--- src/rtl/mode_counter_ctrl.sv ---
// mode_counter_ctrl
// Front-panel mode controller. It steps a counter up or down at a programmable
// tick rate, or passes the slide switches through to the 7-segment data bus.
// The raw buttons are synchronised and edge-detected before they act.
// When events coincide in one cycle, the mode edge acts first, then clear,
// then the count step.

module mode_counter_ctrl #(
  parameter int TICK_DIV  = 1_000_000,
  parameter int MAX_COUNT = 9999,
  parameter int CNT_W     = 14,
  parameter int SW_W      = 8
) (
  input  logic              clk,
  input  logic              reset,
  input  logic [2:0]        btn,
  input  logic [SW_W-1:0]   sw,
  output logic [15:0]       led,
  output logic [CNT_W-1:0]  seg_data,
  output logic              tick,
  output logic              running
);

  localparam int PRE_W = (TICK_DIV > 2) ? $clog2(TICK_DIV) : 1;

  localparam logic [1:0] MODE_IDLE = 2'b00;
  localparam logic [1:0] MODE_UP   = 2'b01;
  localparam logic [1:0] MODE_DOWN = 2'b10;
  localparam logic [1:0] MODE_SW   = 2'b11;

  localparam logic [PRE_W-1:0] PRE_LAST = PRE_W'(TICK_DIV - 1);
  localparam logic [CNT_W-1:0] CNT_MAX  = CNT_W'(MAX_COUNT);

  // Button conditioning: two-flop synchroniser followed by a rising-edge detector
  logic [2:0] sync1_reg;
  logic [2:0] sync2_reg;
  logic [2:0] prev_reg;
  logic [2:0] btn_edge;

  logic       mode_edge;
  logic       run_edge;
  logic       clr_edge;

  // Architectural state
  logic [1:0]       mode_reg,    mode_next;
  logic [CNT_W-1:0] count_reg,   count_next;
  logic [PRE_W-1:0] presc_reg,   presc_next;
  logic             running_reg, running_next;
  logic             tick_reg,    tick_next;

  // Next-state helpers
  logic             active;
  logic             terminal;
  logic [PRE_W-1:0] presc_inc;
  logic [CNT_W-1:0] count_up;
  logic [CNT_W-1:0] count_dn;
  logic [CNT_W-1:0] start_val;

  // Synchronise the asynchronous buttons and remember the last synchronised level
  always_ff @(posedge clk or posedge reset) begin
    if (reset) begin
      sync1_reg <= 3'b000;
      sync2_reg <= 3'b000;
      prev_reg  <= 3'b000;
    end else begin
      sync1_reg <= btn;
      sync2_reg <= sync1_reg;
      prev_reg  <= sync2_reg;
    end
  end

  assign btn_edge  = sync2_reg & ~prev_reg;
  assign mode_edge = btn_edge[0];
  assign run_edge  = btn_edge[1];
  assign clr_edge  = btn_edge[2];

  // State register: mode, count, prescaler, run flag and the step marker
  always_ff @(posedge clk or posedge reset) begin
    if (reset) begin
      mode_reg    <= MODE_IDLE;
      count_reg   <= '0;
      presc_reg   <= '0;
      running_reg <= 1'b1;
      tick_reg    <= 1'b0;
    end else begin
      mode_reg    <= mode_next;
      count_reg   <= count_next;
      presc_reg   <= presc_next;
      running_reg <= running_next;
      tick_reg    <= tick_next;
    end
  end

  // Next-state logic: mode sequencing, then clear, then the prescaled count step
  always_comb begin
    mode_next    = mode_reg;
    count_next   = count_reg;
    presc_next   = presc_reg;
    running_next = running_reg ^ run_edge;
    tick_next    = 1'b0;

    if (mode_edge) begin
      case (mode_reg)
        MODE_IDLE: mode_next = MODE_UP;
        MODE_UP:   mode_next = MODE_DOWN;
        MODE_DOWN: mode_next = MODE_SW;
        default:   mode_next = MODE_UP;
      endcase
    end

    active    = running_reg && ((mode_reg == MODE_UP) || (mode_reg == MODE_DOWN));
    terminal  = active && (presc_reg == PRE_LAST);
    presc_inc = terminal ? '0 : presc_reg + 1'b1;
    count_up  = (count_reg == CNT_MAX) ? '0 : count_reg + 1'b1;
    count_dn  = (count_reg == '0) ? CNT_MAX : count_reg - 1'b1;
    start_val = (mode_next == MODE_DOWN) ? CNT_MAX : '0;

    if ((mode_next == MODE_IDLE) || (mode_next == MODE_SW)) begin
      // Non-counting modes keep the datapath parked at zero
      count_next = '0;
      presc_next = '0;
    end else if (clr_edge) begin
      // Clear takes the start value of the mode being entered this cycle
      count_next = start_val;
      presc_next = '0;
    end else if (mode_edge && (mode_reg != MODE_UP)) begin
      // Fresh entry into UP from IDLE or SW_READ
      count_next = '0;
      presc_next = '0;
    end else if (active) begin
      // The prescaler keeps its phase across UP->DOWN. A step that coincides
      // with the mode edge is dropped because the mode edge has priority.
      presc_next = presc_inc;
      if (terminal && !mode_edge) begin
        tick_next  = 1'b1;
        count_next = (mode_reg == MODE_UP) ? count_up : count_dn;
      end
    end
  end

  // Output logic: register-driven status plus the switch/count display mux
  always_comb begin
    led     = {mode_reg, 14'(count_reg)};
    running = running_reg;
    tick    = tick_reg;
    case (mode_reg)
      MODE_UP, MODE_DOWN: seg_data = count_reg;
      MODE_SW:            seg_data = CNT_W'(sw);
      default:            seg_data = '0;
    endcase
  end

endmodule

--- config.mk ---
export PLATFORM = asap7
export DESIGN_NAME = mode_counter_ctrl
export DESIGN_NICKNAME = d
export VERILOG_FILES = /design/src/rtl/mode_counter_ctrl.sv
export SDC_FILE = /design/constraint.sdc
export NUM_CORES = 1
export LEC_CHECK = 0
export BUFFER_PORTS_ARGS = -buffer_cell BUFx2_ASAP7_75t_R
export CORE_ASPECT_RATIO = 0.5
export CORE_UTILIZATION = 60
export CORNER = TC
export CTS_BUF_LIST = BUFx2_ASAP7_75t_R BUFx4_ASAP7_75t_R BUFx8_ASAP7_75t_R
export DETAILED_ROUTE_END_ITERATION = 10
export GPL_ROUTABILITY_DRIVEN = 0
export GPL_TIMING_DRIVEN = 0
export PLACE_DENSITY = 0.86
export SLEW_MARGIN = 40
export SYNTH_ARGS = -nofsm -noshare
export SYNTH_HDL_FRONTEND = slang
export SYNTH_SLANG_ARGS = --single-unit
--- constraint.sdc ---
# times in ps, capacitances in fF
create_clock -name clk -period 860 [get_ports clk]
set_clock_uncertainty 10 [all_clocks]
set_input_delay 172 -clock clk [delete_from_list [all_inputs] [get_ports clk]]
set_output_delay 172 -clock clk [all_outputs]
set_load 0.5 [all_outputs]
==> metrics.md, run 1 <==
| Metric | Value |
|---|---|
| H-tree Lvls | 2 |
| Top FF cell, synth | DFFASRHQNx1_ASAP7_75t_R |
| Total of buffers placed on input and output ports | 44 |
| Delay contributed by the slowest stage of the critical path | ~61 ps |
| Global-route wire length before repair | between 1500 and 2000 µm |
| M3 WL | around 490 µm |
| Period Utilization, post-route | 0.560 |
| Die width | 14.4 µm |
| Reg-to-reg endpoint | presc_reg[15] |
| Worst Path Arrival | approximately 300 ps |
| Die span in y | 8.20 µm |
| Cell-by-cell listing of the critical path | BUFx3, INVx1, BUFx2, BUFx2, AO21x1, AO21x1, BUFx2 |
| GRT Resource Usage Total | 0.101 |
| Part of the Yosys area used for sequential elements | 0.386 |
| Standard cell with the maximum stage delay on the critical path | DFFASRHQNx1_ASAP7_75t_R |
| Outcome | finished, final reports clean |
| Fraction of layout cells with a size suffix above 1 | 0.298 |
| Number of flip-flops in the largest register | 20 |
| Power per cell area | between 4000 and 5000 nW/µm² |
| Ports | 45 |
| Flops & latches, synth | 47 |
| Largest fanout of any net on the critical path | 10 |
| Launch point of the worst reg-to-reg path | presc_reg[1] |
| Pre-CTS WS | 432 ps |
| Launch point of the worst hold path | sync1_reg[1] |
| Total number of clock tree sinks | 47 |
| Routed length on M4 | 110 µm |
| Most numerous cell on the critical path | BUFx2_ASAP7_75t_R |
| Clk slew on worst S/H paths | 32 ps |
| Type of origin of the critical path | register |
| Crit path max-delay family | buffers and inverters |
| Total CTS buffers | 5 |
| Setup slack on the worst flop-to-flop path | between 400 and 500 ps |
| Area post-placement | between 50 and 60 µm² |
| Setup-failing EPs final | 0 |
| Leakage | 41.0 nW |
| HPWL after DPL | 724 µm |
| Buffer cell driving the clock tree root | BUFx4_ASAP7_75t_R |
| Number of global-route vias before repair | 3373 |
| Unrepaired setup endpoints after global routing | false |
| Post-Syn Instances | around 350 |
| Warnings from Yosys | 1 |
| Row Count | 22 |
| VDD IR-drop max | ~0.0026 V |
| Pins over their slew limit | 0 |
| Worst R2R Path Depth | 6 |
| Post-CTS repair timing setup buffer count | 0 |
| Mean area per synthesized cell | 0.131 µm² |
| Drt wl/cell | 1.90 µm |
| Synthesized cell area | 46.1 µm² |
| Cell count after placement | 489 |
| M2 layer wirelength in the final routing | 326 µm |
| Total overflow reported by the global router | 0 |
| HP Class | reg2reg |
| DR DRC count | 0 |
| Required time at the worst-slack endpoint | ~680 ps |
| Via count | roughly 3600 |
| Post-cts gate resize count | 0 |
| Initial detailed-routing violation count | 152 |
| Number of distinct library cells after synthesis | 30 |
| Hold-fix buffers, CTS | 0 |
| Highest clock rate | between 2000 and 2500 MHz |
| Total die area | 118 µm² |
| Max-Slew Margin vs Limit | 0.740 |
| Net count of the finished layout | 465 |
| Layout Area Growth over Synthesis | 17.5% |
| Drt total wl | 946 µm |
| Maximum buffer depth of the clock tree | 2 |
| Worst Hold Endpoint | sync2_reg[1] |
| Non-Filler Cell Area, Final | 54.2 µm² |
| Fraction of registers with async set/reset | 1.00 |
| Initial standard-cell utilization of the core | 0.628 |
| Final number of hold-violating endpoints | 0 |
| Antenna Cells | 0 |
| Routed via count divided by cell count | 7.32 |
| Post-DRT Antenna Nets | 0 |
| Non-filler cells, final | 497 |
| Number of cells on the worst hold path | 1 |
| Endpoint class of the critical path | output port |
| Fin worst setup slack | 378 ps |
| Highest-count cells in the layout ignoring fill and taps | 58 x BUFx2_ASAP7_75t_R, 47 x DFFASRHQNx1_ASAP7_75t_R, 47 x TIEHIx1_ASAP7_75t_R, 40 x INVx1_ASAP7_75t_R, 37 x AO21x1_ASAP7_75t_R |
| DRT Pass-1 Iters | 4 |
| WP buf/inv | 5 |
| Setup total negative slack | 0 ps |
| Highest routed metal layer | M5 |
| Worst setup path class | reg2out |
| Most frequent standard cell in the layout excluding fill and tap cells | BUFx2_ASAP7_75t_R |
| Area of the core | ~73 µm² |
| TritonCTS clock tree | done |
| Final Total Pwr | 0.000265 W |
| Largest net degree at the start of global routing | 17 |
| Clock insertion delay at the later pin of the skew report | 61 ps |
| Max Cap Violations | 0 |
| Slew at the pin closest to its max-slew limit | 83.1 ps |
| Minimum clock period after layout | 482 ps |
[stage by stage]
stage	utilization	hold WS, ps
5_1_grt	0.738	37.1
4_1_cts	0.738	35.9
6_report	0.738	35.0
3_5_place_dp	0.724	37.3
3_3_place_gp	0.717	36.7
2_1_floorplan	-	36.6
[routing by layer]
| metal | vias up | track usage |
|---|---|---|
| M7 | - | 0 |
| M3 | 271 | 0.214 |
| M6 | 0 | 0 |
| M5 | 0 | 0.0250 |
| M1 | 1391 | - |
| M4 | 30 | 0.0248 |
| M2 | 1946 | 0.225 |
[worst max-delay path by stage]
stage | from | to | slack [ps] | cells after the start
after floorplan | sw[0] | seg_data[0] | 470 | 2
after global placement | sw[3] | seg_data[3] | 433 | 4
after detailed placement | sw[5] | seg_data[5] | 432 | 4
after CTS | mode_reg[1] | seg_data[5] | 382 | 7
after global routing | mode_reg[1] | seg_data[1] | 370 | 7
final | mode_reg[1] | seg_data[5] | 378 | 7
[cell families after synthesis]
logic type      after synthesis  share of synthesized area
compound gates               87                      0.201
xor+xnor                     16                     0.0556
buf+inv                      59                     0.0711
flops                        47                      0.386
other cells                   1                   0.000948
simple gates                142                      0.285
[power by group]
| part | internal (W) | leakage [nW] | switching [W] | total (W) |
|---|---|---|---|---|
| logic | 0.0000768 | 32.9 | 0.0000933 | 0.000170 |
| registers | 0.0000517 | 7.18 | 0.00000641 | 0.0000581 |
| clock network | 0.0000126 | 0.918 | 0.0000238 | 0.0000364 |
| total | 0.000141 | 41.0 | 0.000124 | 0.000265 |
[final cells by class]
type,count,area (µm²)
Clock inverter,3,0.481
Timing Repair Buffer,47,3.76
Clock buffer,5,0.510
Multi-Input combinational cell,245,25.0
Tie cell,47,2.06
Sequential cell,47,17.8
Inverter,41,1.81
Fill cell,385,19.3
Tap cell,44,1.28
Buffer,18,1.49
[cell usage after synthesis, drive strengths merged (8+ instances only)]
cell,count,area share
AND2,25,0.047
AO32,8,0.020
DFFASRHQN,47,0.39
OR3,16,0.030
AO21,37,0.070
NAND2,15,0.028
OA21,8,0.018
BUF,18,0.032
AND4,16,0.035
AND3,22,0.042
OAI21,11,0.028
XNOR2,12,0.042
NOR2,22,0.042
INV,41,0.039
OR4,10,0.022
No activity file was read; power rests on OpenSTA's default activity.
==> inputs of run 2 (changes only) <==
CORE_UTILIZATION = 54   (was 60)
PLACE_DENSITY = 0.81   (was 0.86)
clock period = 439 ps   (was 860 ps; I/O delays follow)
==> run 2 against run 1 <==
Global-route usage down 0.56 points; total power up 97%; die area up 8.9%; sequential cell count unchanged; clock power up 110%; combinational power up 95%; wire length up 1.1%; critical path depth down 1; hold slack worse by 23 ps; largest power group unchanged; highest routed layer unchanged.
==> metrics.md, run 2 (synthesis results as in run 1) <==
| Metric | Value |
|---|---|
| Via count | 3648 (was 3638) |
| Max-Slew Margin vs Limit | 0.738 (was 0.740) |
| Worst Path Arrival | 444 ps (was 300 ps) |
| Largest fanout of any net on the critical path | 7 (was 10) |
| Pre-CTS WS | 40.2 ps (was 432 ps) |
| Max Cap Violations | 0 (unchanged) |
| HPWL after DPL | 731 µm (was 724 µm) |
| Power per cell area | 9630 nW/µm² (was 4880 nW/µm²) |
| Layout Area Growth over Synthesis | 17.5% (about the same) |
| Number of global-route vias before repair | 3388 (was 3373) |
| Non-Filler Cell Area, Final | 54.2 µm² (about the same) |
| Endpoint class of the critical path | register (was output port) |
| Outcome | finished, final reports clean (unchanged) |
| GRT Resource Usage Total | 0.0949 (was 0.101) |
| Area post-placement | 53.1 µm² (was 53.2 µm²) |
| Post-CTS repair timing setup buffer count | 0 (unchanged) |
| Minimum clock period after layout | 408 ps |
| Total die area | 129 µm² (was 118 µm²) |
| Net count of the finished layout | 464 (was 465) |
| TritonCTS clock tree | done (unchanged) |
| Hold-fix buffers, CTS | 0 (unchanged) |
| VDD IR-drop max | 0.00576 V (was 0.00262 V) |
| Antenna Cells | 0 (unchanged) |
| Switching component of the power | 0.000245 W (was 0.000124 W) |
| Area of the core | 80.8 µm² (was 73.5 µm²) |
| Initial standard-cell utilization of the core | 0.571 (was 0.628) |
| Fraction of layout cells with a size suffix above 1 | 0.296 (was 0.298) |
| Leakage | 41.0 nW (about the same) |
| Drt total wl | 956 µm (was 946 µm) |
| Most frequent standard cell in the layout excluding fill and tap cells | BUFx2_ASAP7_75t_R (unchanged) |
| Setup total negative slack | 0 ps (unchanged) |
| Global-route wire length before repair | 1590 µm (was 1560 µm) |
| Ports | 45 (unchanged) |
| Routed via count divided by cell count | 7.33 (was 7.32) |
| Total CTS buffers | 5 (unchanged) |
| Unrepaired setup endpoints after global routing | false (unchanged) |
| Clk slew on worst S/H paths | 31 ps (was 32 ps) |
| Share of the core filled with cells in the final layout | 0.671 (was 0.738) |
| Int Pwr | 0.000277 W (was 0.000141 W) |
| Share of total power in sequential cells | 0.218 (was 0.219) |
| Total area of multi-input combinational cells | 25.0 µm² (unchanged) |
| Combinational share of power | 0.637 (was 0.643) |
| Die width | 15.1 µm (was 14.4 µm) |
| Total number of clock tree sinks | 47 (unchanged) |
| Required time at the worst-slack endpoint | 475 ps (was 678 ps) |
| Worst setup path class | reg2reg (was reg2out) |
| Final Total Pwr | 0.000522 W (was 0.000265 W) |
| DR DRC count | 0 (unchanged) |
| Pins over their slew limit | 0 (unchanged) |
| Highest-count cells in the layout ignoring fill and taps | 58 x BUFx2_ASAP7_75t_R, 47 x DFFASRHQNx1_ASAP7_75t_R, 47 x TIEHIx1_ASAP7_75t_R, 40 x INVx1_ASAP7_75t_R, 37 x AO21x1_ASAP7_75t_R (unchanged) |
| Type of origin of the critical path | register (unchanged) |
| Number of flip-flops in the largest register | 20 (unchanged) |
| Total of buffers placed on input and output ports | 44 (unchanged) |
| DRT Pass-1 Iters | 4 (unchanged) |
| Die span in y | 8.54 µm (was 8.20 µm) |
| Setup-failing EPs final | 0 (unchanged) |
| Highest clock rate | 2450 MHz |
| Post-DRT Antenna Nets | 0 (unchanged) |
| Clock insertion delay at the later pin of the skew report | 61 ps (about the same) |
| Fin worst setup slack | 30.8 ps (was 378 ps) |
| Final number of hold-violating endpoints | 0 (unchanged) |
| Initial detailed-routing violation count | 73 (was 152) |
| Post-cts gate resize count | 0 (unchanged) |
| Buffer cell driving the clock tree root | BUFx4_ASAP7_75t_R (unchanged) |
| Register cell area after layout | 17.8 µm² (unchanged) |
| Slew at the pin closest to its max-slew limit | 83.8 ps (was 83.1 ps) |
| Proportion of power drawn by the clock network | 0.146 (was 0.138) |
| Period Utilization, post-route | 0.930 |
| Drt wl/cell | 1.92 µm (was 1.90 µm) |
| Row Count | 23 (was 22) |
| Net switching share of the total power | 0.469 (was 0.467) |
| H-tree Lvls | 2 (unchanged) |
| Maximum buffer depth of the clock tree | 2 (unchanged) |
| Total overflow reported by the global router | 0 (unchanged) |
| # fillers | 429 (was 385) |
| Largest net degree at the start of global routing | 19 (was 17) |
| HP Class | in2reg (was reg2reg) |
[run 2: changes by cell type in the layout (fill, tap and decap cells not counted)]
cell,previous run,this run
BUFx10_ASAP7_75t_R,2,1
BUFx12_ASAP7_75t_R,0,1
BUFx6f_ASAP7_75t_R,3,2
CKINVDCx5p33_ASAP7_75t_R,1,0
CKINVDCx6p67_ASAP7_75t_R,0,1
INVx2_ASAP7_75t_R,2,1
INVx4_ASAP7_75t_R,0,1
INVx5_ASAP7_75t_R,1,0
INVx6_ASAP7_75t_R,0,1
[run 2: layout make-up]
cell class                      count  area share
Multi-Input combinational cell    245       0.461
Sequential cell                    47       0.329
Timing Repair Buffer               46      0.0672
Tie cell                           47      0.0379
Inverter                           41      0.0334
Buffer                             18      0.0274
Tap cell                           46      0.0247
Clock inverter                      3      0.0102
Clock buffer                        5     0.00941
[run 2: per-layer routing]
metal | vias up | wire [µm] | global-route usage
M2 | 2007 | 353 | 0.216
M6 | 0 | 0 | 0
M3 | 220 | 485 | 0.200
M4 | 32 | 92 | 0.0223
M5 | 0 | 24 | 0.0226
M1 | 1389 | - | -
M7 | - | 0 | 0
[run 2: worst max-delay path, stage by stage, from the launching register on]
cell	delay (ps)
DFFASRHQNx1_ASAP7_75t_R	85
OR5x1_ASAP7_75t_R	69
OR3x1_ASAP7_75t_R	46
OR4x1_ASAP7_75t_R	59
OR5x1_ASAP7_75t_R	64
XOR2x2_ASAP7_75t_R	39
AND2x2_ASAP7_75t_R	19
[run 2: final timing paths]
check,startpoint,endpoint,slack [ps],depth (start not counted)
min reg2reg,sync1_reg[1],sync2_reg[1],35,1
max,presc_reg[1],presc_reg[15],31,6
max in group asynchronous,reset,running,289,4
min,btn[1],sync1_reg[1],12,1
max reg2reg,presc_reg[1],presc_reg[15],31,6
min in group asynchronous,reset,sync1_reg[1],22,2
[run 2: metrics by stage]
step / hold slack [ps] / instances
floorplan: 36.6 / 398
detailed placement: 37.1 / 490
CTS: 11.9 / 498
global route: 9.31 / 498
finish: 12.5 / 498
global placement: 36.6 / 488
[run 2: power groups by stage]
stage                     clock network (W)  logic [W]  registers (W)
after floorplan                           0   0.000270       0.000115
after global placement                    0   0.000324       0.000116
after detailed placement                  0   0.000331       0.000117
after CTS                         0.0000766   0.000332       0.000114
after global routing              0.0000794   0.000348       0.000115
final                             0.0000760   0.000332       0.000114
==> inputs of run 3 (changes only) <==
CORE_UTILIZATION = 30   (was 54)
PLACE_DENSITY = 0.52   (was 0.81)
REMOVE_ABC_BUFFERS = 1   (was not set)
==> run 3 against run 2 <==
Sequential share of layout area grew 0.39 points; critical path depth unchanged; combinational power fell by 6%; total power is 1.3% lower; design area fell by 1.2%; clock power barely moved; via count down 3.4%; maximum frequency shrank 1.8%; sequential power grew 11%; largest power group unchanged; highest routed layer unchanged.
==> metrics.md, run 3 (synthesis results as in run 1) <==
| Metric | Value |
|---|---|
| Outcome | finished, final reports clean (unchanged) |
| Total CTS buffers | 5 (unchanged) |
| Total of buffers placed on input and output ports | 44 (unchanged) |
| Routed length on M4 | 48 µm (was 92 µm) |
| Proportion of power drawn by the clock network | 0.148 (was 0.146) |
| Reg-to-reg endpoint | presc_reg[15] (unchanged) |
| Clk slew on worst S/H paths | 29 ps (was 31 ps) |
| Minimum clock period after layout | 416 ps (was 408 ps) |
| Worst hold margin | 15.7 ps (was 12.5 ps) |
| Initial standard-cell utilization of the core | 0.305 (was 0.571) |
| Total die area | 210 µm² (was 129 µm²) |
| Highest clock rate | 2410 MHz (was 2450 MHz) |
| Buffer cell driving the clock tree root | BUFx4_ASAP7_75t_R (unchanged) |
| Launch point of the worst hold path | btn[1] (unchanged) |
| Maximum buffer depth of the clock tree | 2 (unchanged) |
| Initial detailed-routing violation count | 93 (was 73) |
| Highest-count cells in the layout ignoring fill and taps | 47 x DFFASRHQNx1_ASAP7_75t_R, 47 x TIEHIx1_ASAP7_75t_R, 44 x BUFx2_ASAP7_75t_R, 38 x INVx1_ASAP7_75t_R, 37 x AO21x1_ASAP7_75t_R (was 58 x BUFx2_ASAP7_75t_R, 47 x DFFASRHQNx1_ASAP7_75t_R, 47 x TIEHIx1_ASAP7_75t_R, 40 x INVx1_ASAP7_75t_R, 37 x AO21x1_ASAP7_75t_R) |
| Largest fanout of any net on the critical path | 8 (was 7) |
| Combinational share of power | 0.608 (was 0.637) |
| HPWL after DPL | 709 µm (was 731 µm) |
| Number of flip-flops in the largest register | 20 (unchanged) |
| Final number of hold-violating endpoints | 0 (unchanged) |
| Power per cell area | 9620 nW/µm² (was 9630 nW/µm²) |
| Global-route wire length before repair | 1610 µm (was 1590 µm) |
| Row Count | 32 (was 23) |
| Layout Area Growth over Synthesis | 16.1% (was 17.5%) |
| Max Cap Violations | 0 (unchanged) |
| M3 WL | 460 µm (was 485 µm) |
| DRT Pass-1 Iters | 4 (unchanged) |
| Slew at the pin closest to its max-slew limit | 115 ps (was 83.8 ps) |
| Setup slack on the worst flop-to-flop path | 23 ps (was 31 ps) |
| Max-Slew Margin vs Limit | 0.639 (was 0.738) |
| Launch point of the worst reg-to-reg path | presc_reg[0] (was presc_reg[1]) |
| Drt wl/cell | 1.98 µm (was 1.92 µm) |
| Drt total wl | 994 µm (was 956 µm) |
| Via count | 3523 (was 3648) |
| Net switching share of the total power | 0.462 (was 0.469) |
| Routed via count divided by cell count | 7.00 (was 7.33) |
| Pins over their slew limit | 0 (unchanged) |
| H-tree Lvls | 2 (unchanged) |
| Largest net degree at the start of global routing | 26 (was 19) |
| HP Class | in2reg (unchanged) |
| Worst Hold Endpoint | sync1_reg[1] (unchanged) |
| VDD IR-drop max | 0.00169 V (was 0.00576 V) |
| Number of cells on the worst hold path | 1 (unchanged) |
| Most congested layer reported by global routing | M2 (unchanged) |
| Share of the core filled with cells in the final layout | 0.354 (was 0.671) |
| Total overflow reported by the global router | 0 (unchanged) |
| DR DRC count | 0 (unchanged) |
| Share of total power in sequential cells | 0.244 (was 0.218) |
| Antenna Cells | 0 (unchanged) |
| Worst setup path class | reg2reg (unchanged) |
| Total number of clock tree sinks | 47 (unchanged) |
| Fraction of layout cells with a size suffix above 1 | 0.280 (was 0.296) |
| Setup-failing EPs final | 0 (unchanged) |
| Die width | 19.5 µm (was 15.1 µm) |
| Die span in y | 10.8 µm (was 8.54 µm) |
| Int Pwr | 0.000277 W (about the same) |
| Clock insertion delay at the later pin of the skew report | 59 ps (was 61 ps) |
| Worst Path Arrival | 449 ps (was 444 ps) |
| Worst R2R Path Depth | 6 (unchanged) |
| Area of the core | 151 µm² (was 80.8 µm²) |
| Ports | 45 (unchanged) |
| Leakage | 39.4 nW (was 41.0 nW) |
| M3 routing resource usage after global routing | 0.113 (was 0.200) |
| Post-DRT Antenna Nets | 0 (unchanged) |
| Switching component of the power | 0.000238 W (was 0.000245 W) |
| Unrepaired setup endpoints after global routing | false (unchanged) |
| Net count of the finished layout | 451 (was 464) |
| Number of global-route vias before repair | 3233 (was 3388) |
| Endpoint class of the critical path | register (unchanged) |
| Required time at the worst-slack endpoint | 472 ps (was 475 ps) |
| GRT Resource Usage Total | 0.0584 (was 0.0949) |
| TritonCTS clock tree | done (unchanged) |
| Period Utilization, post-route | 0.947 (was 0.930) |
| Type of origin of the critical path | register (unchanged) |
| Hold-fix buffers, CTS | 0 (unchanged) |
| Fraction of M4 tracks used by global routing | 0.0141 (was 0.0223) |
| M2 layer wirelength in the final routing | 460 µm (was 353 µm) |
| GR Layer Usage M2 | 0.145 (was 0.216) |
-- run 3: cell count changes in the layout (fill, tap and decap cells not counted), moves of 2 or more --
cell | before | now
INVx1_ASAP7_75t_R | 40 | 38
BUFx2_ASAP7_75t_R | 58 | 44
BUFx3_ASAP7_75t_R | 2 | 5
INVx3_ASAP7_75t_R | 0 | 2
-- run 3: cell type report --
cell class | count | area (µm²)
clock buffer | 6 | 0.685
clock inverter | 2 | 0.190
fill | 822 | 97.6
inverter | 41 | 1.85
multi-input combinational | 245 | 25.0
sequential | 47 | 17.8
tap | 64 | 1.87
tie | 47 | 2.06
timing repair buffer | 51 | 4.11
-- run 3: per-layer routing --
layer,up-vias,share of wire
M2,1999,0.46
M7,-,0
M1,1363,-
M3,130,0.46
M5,0,0.025
M4,31,0.048
M6,0,0
-- run 3: repair_timing --
item	in CTS	in global routing
endpoints found under the setup margin	26	6
setup buffers	3	3
gates resized for setup	2	0
-- run 3: stage by stage --
step	TNS, ps	setup slack, ps	std cells	power [W]	area (µm²)
global placement	-417	-54.0	488	0.000429	51.7
detailed placement	-387	-51.7	489	0.000430	52.1
global route	0	14.4	503	0.000541	53.6
finish	0	23.2	503	0.000515	53.6
CTS	0	3.26	500	0.000512	53.2
floorplan	0	8.08	380	0.000365	46.7
-- run 3: how the worst max path moves through the flow --
stage	startpoint	endpoint	slack [ps]	cells after the start
after CTS	mode_reg[0]	count_reg[3]	3	6
after detailed placement	mode_reg[1]	presc_reg[15]	-52	6
after global placement	mode_reg[1]	presc_reg[15]	-54	6
after floorplan	mode_reg[1]	presc_reg[15]	8	6
after global routing	presc_reg[0]	presc_reg[15]	14	6
final	presc_reg[0]	presc_reg[15]	23	6
-- run 3: critical path, stage by stage (launching register included) --
cell and delay (ps):
DFFASRHQNx1_ASAP7_75t_R 90, OR5x1_ASAP7_75t_R 68, OR3x1_ASAP7_75t_R 47, OR4x1_ASAP7_75t_R 59
OR5x1_ASAP7_75t_R 64, XOR2x2_ASAP7_75t_R 40, AND2x2_ASAP7_75t_R 19
-- run 3: power groups by stage --
| stage | Sequential, W | Clock (W) | Combinational (W) |
|---|---|---|---|
| detailed placement | 0.000139 | 0 | 0.000291 |
| floorplan | 0.000132 | 0 | 0.000233 |
| CTS | 0.000131 | 0.0000777 | 0.000304 |
| global route | 0.000128 | 0.0000817 | 0.000331 |
| finish | 0.000126 | 0.0000763 | 0.000313 |
| global placement | 0.000139 | 0 | 0.000290 |
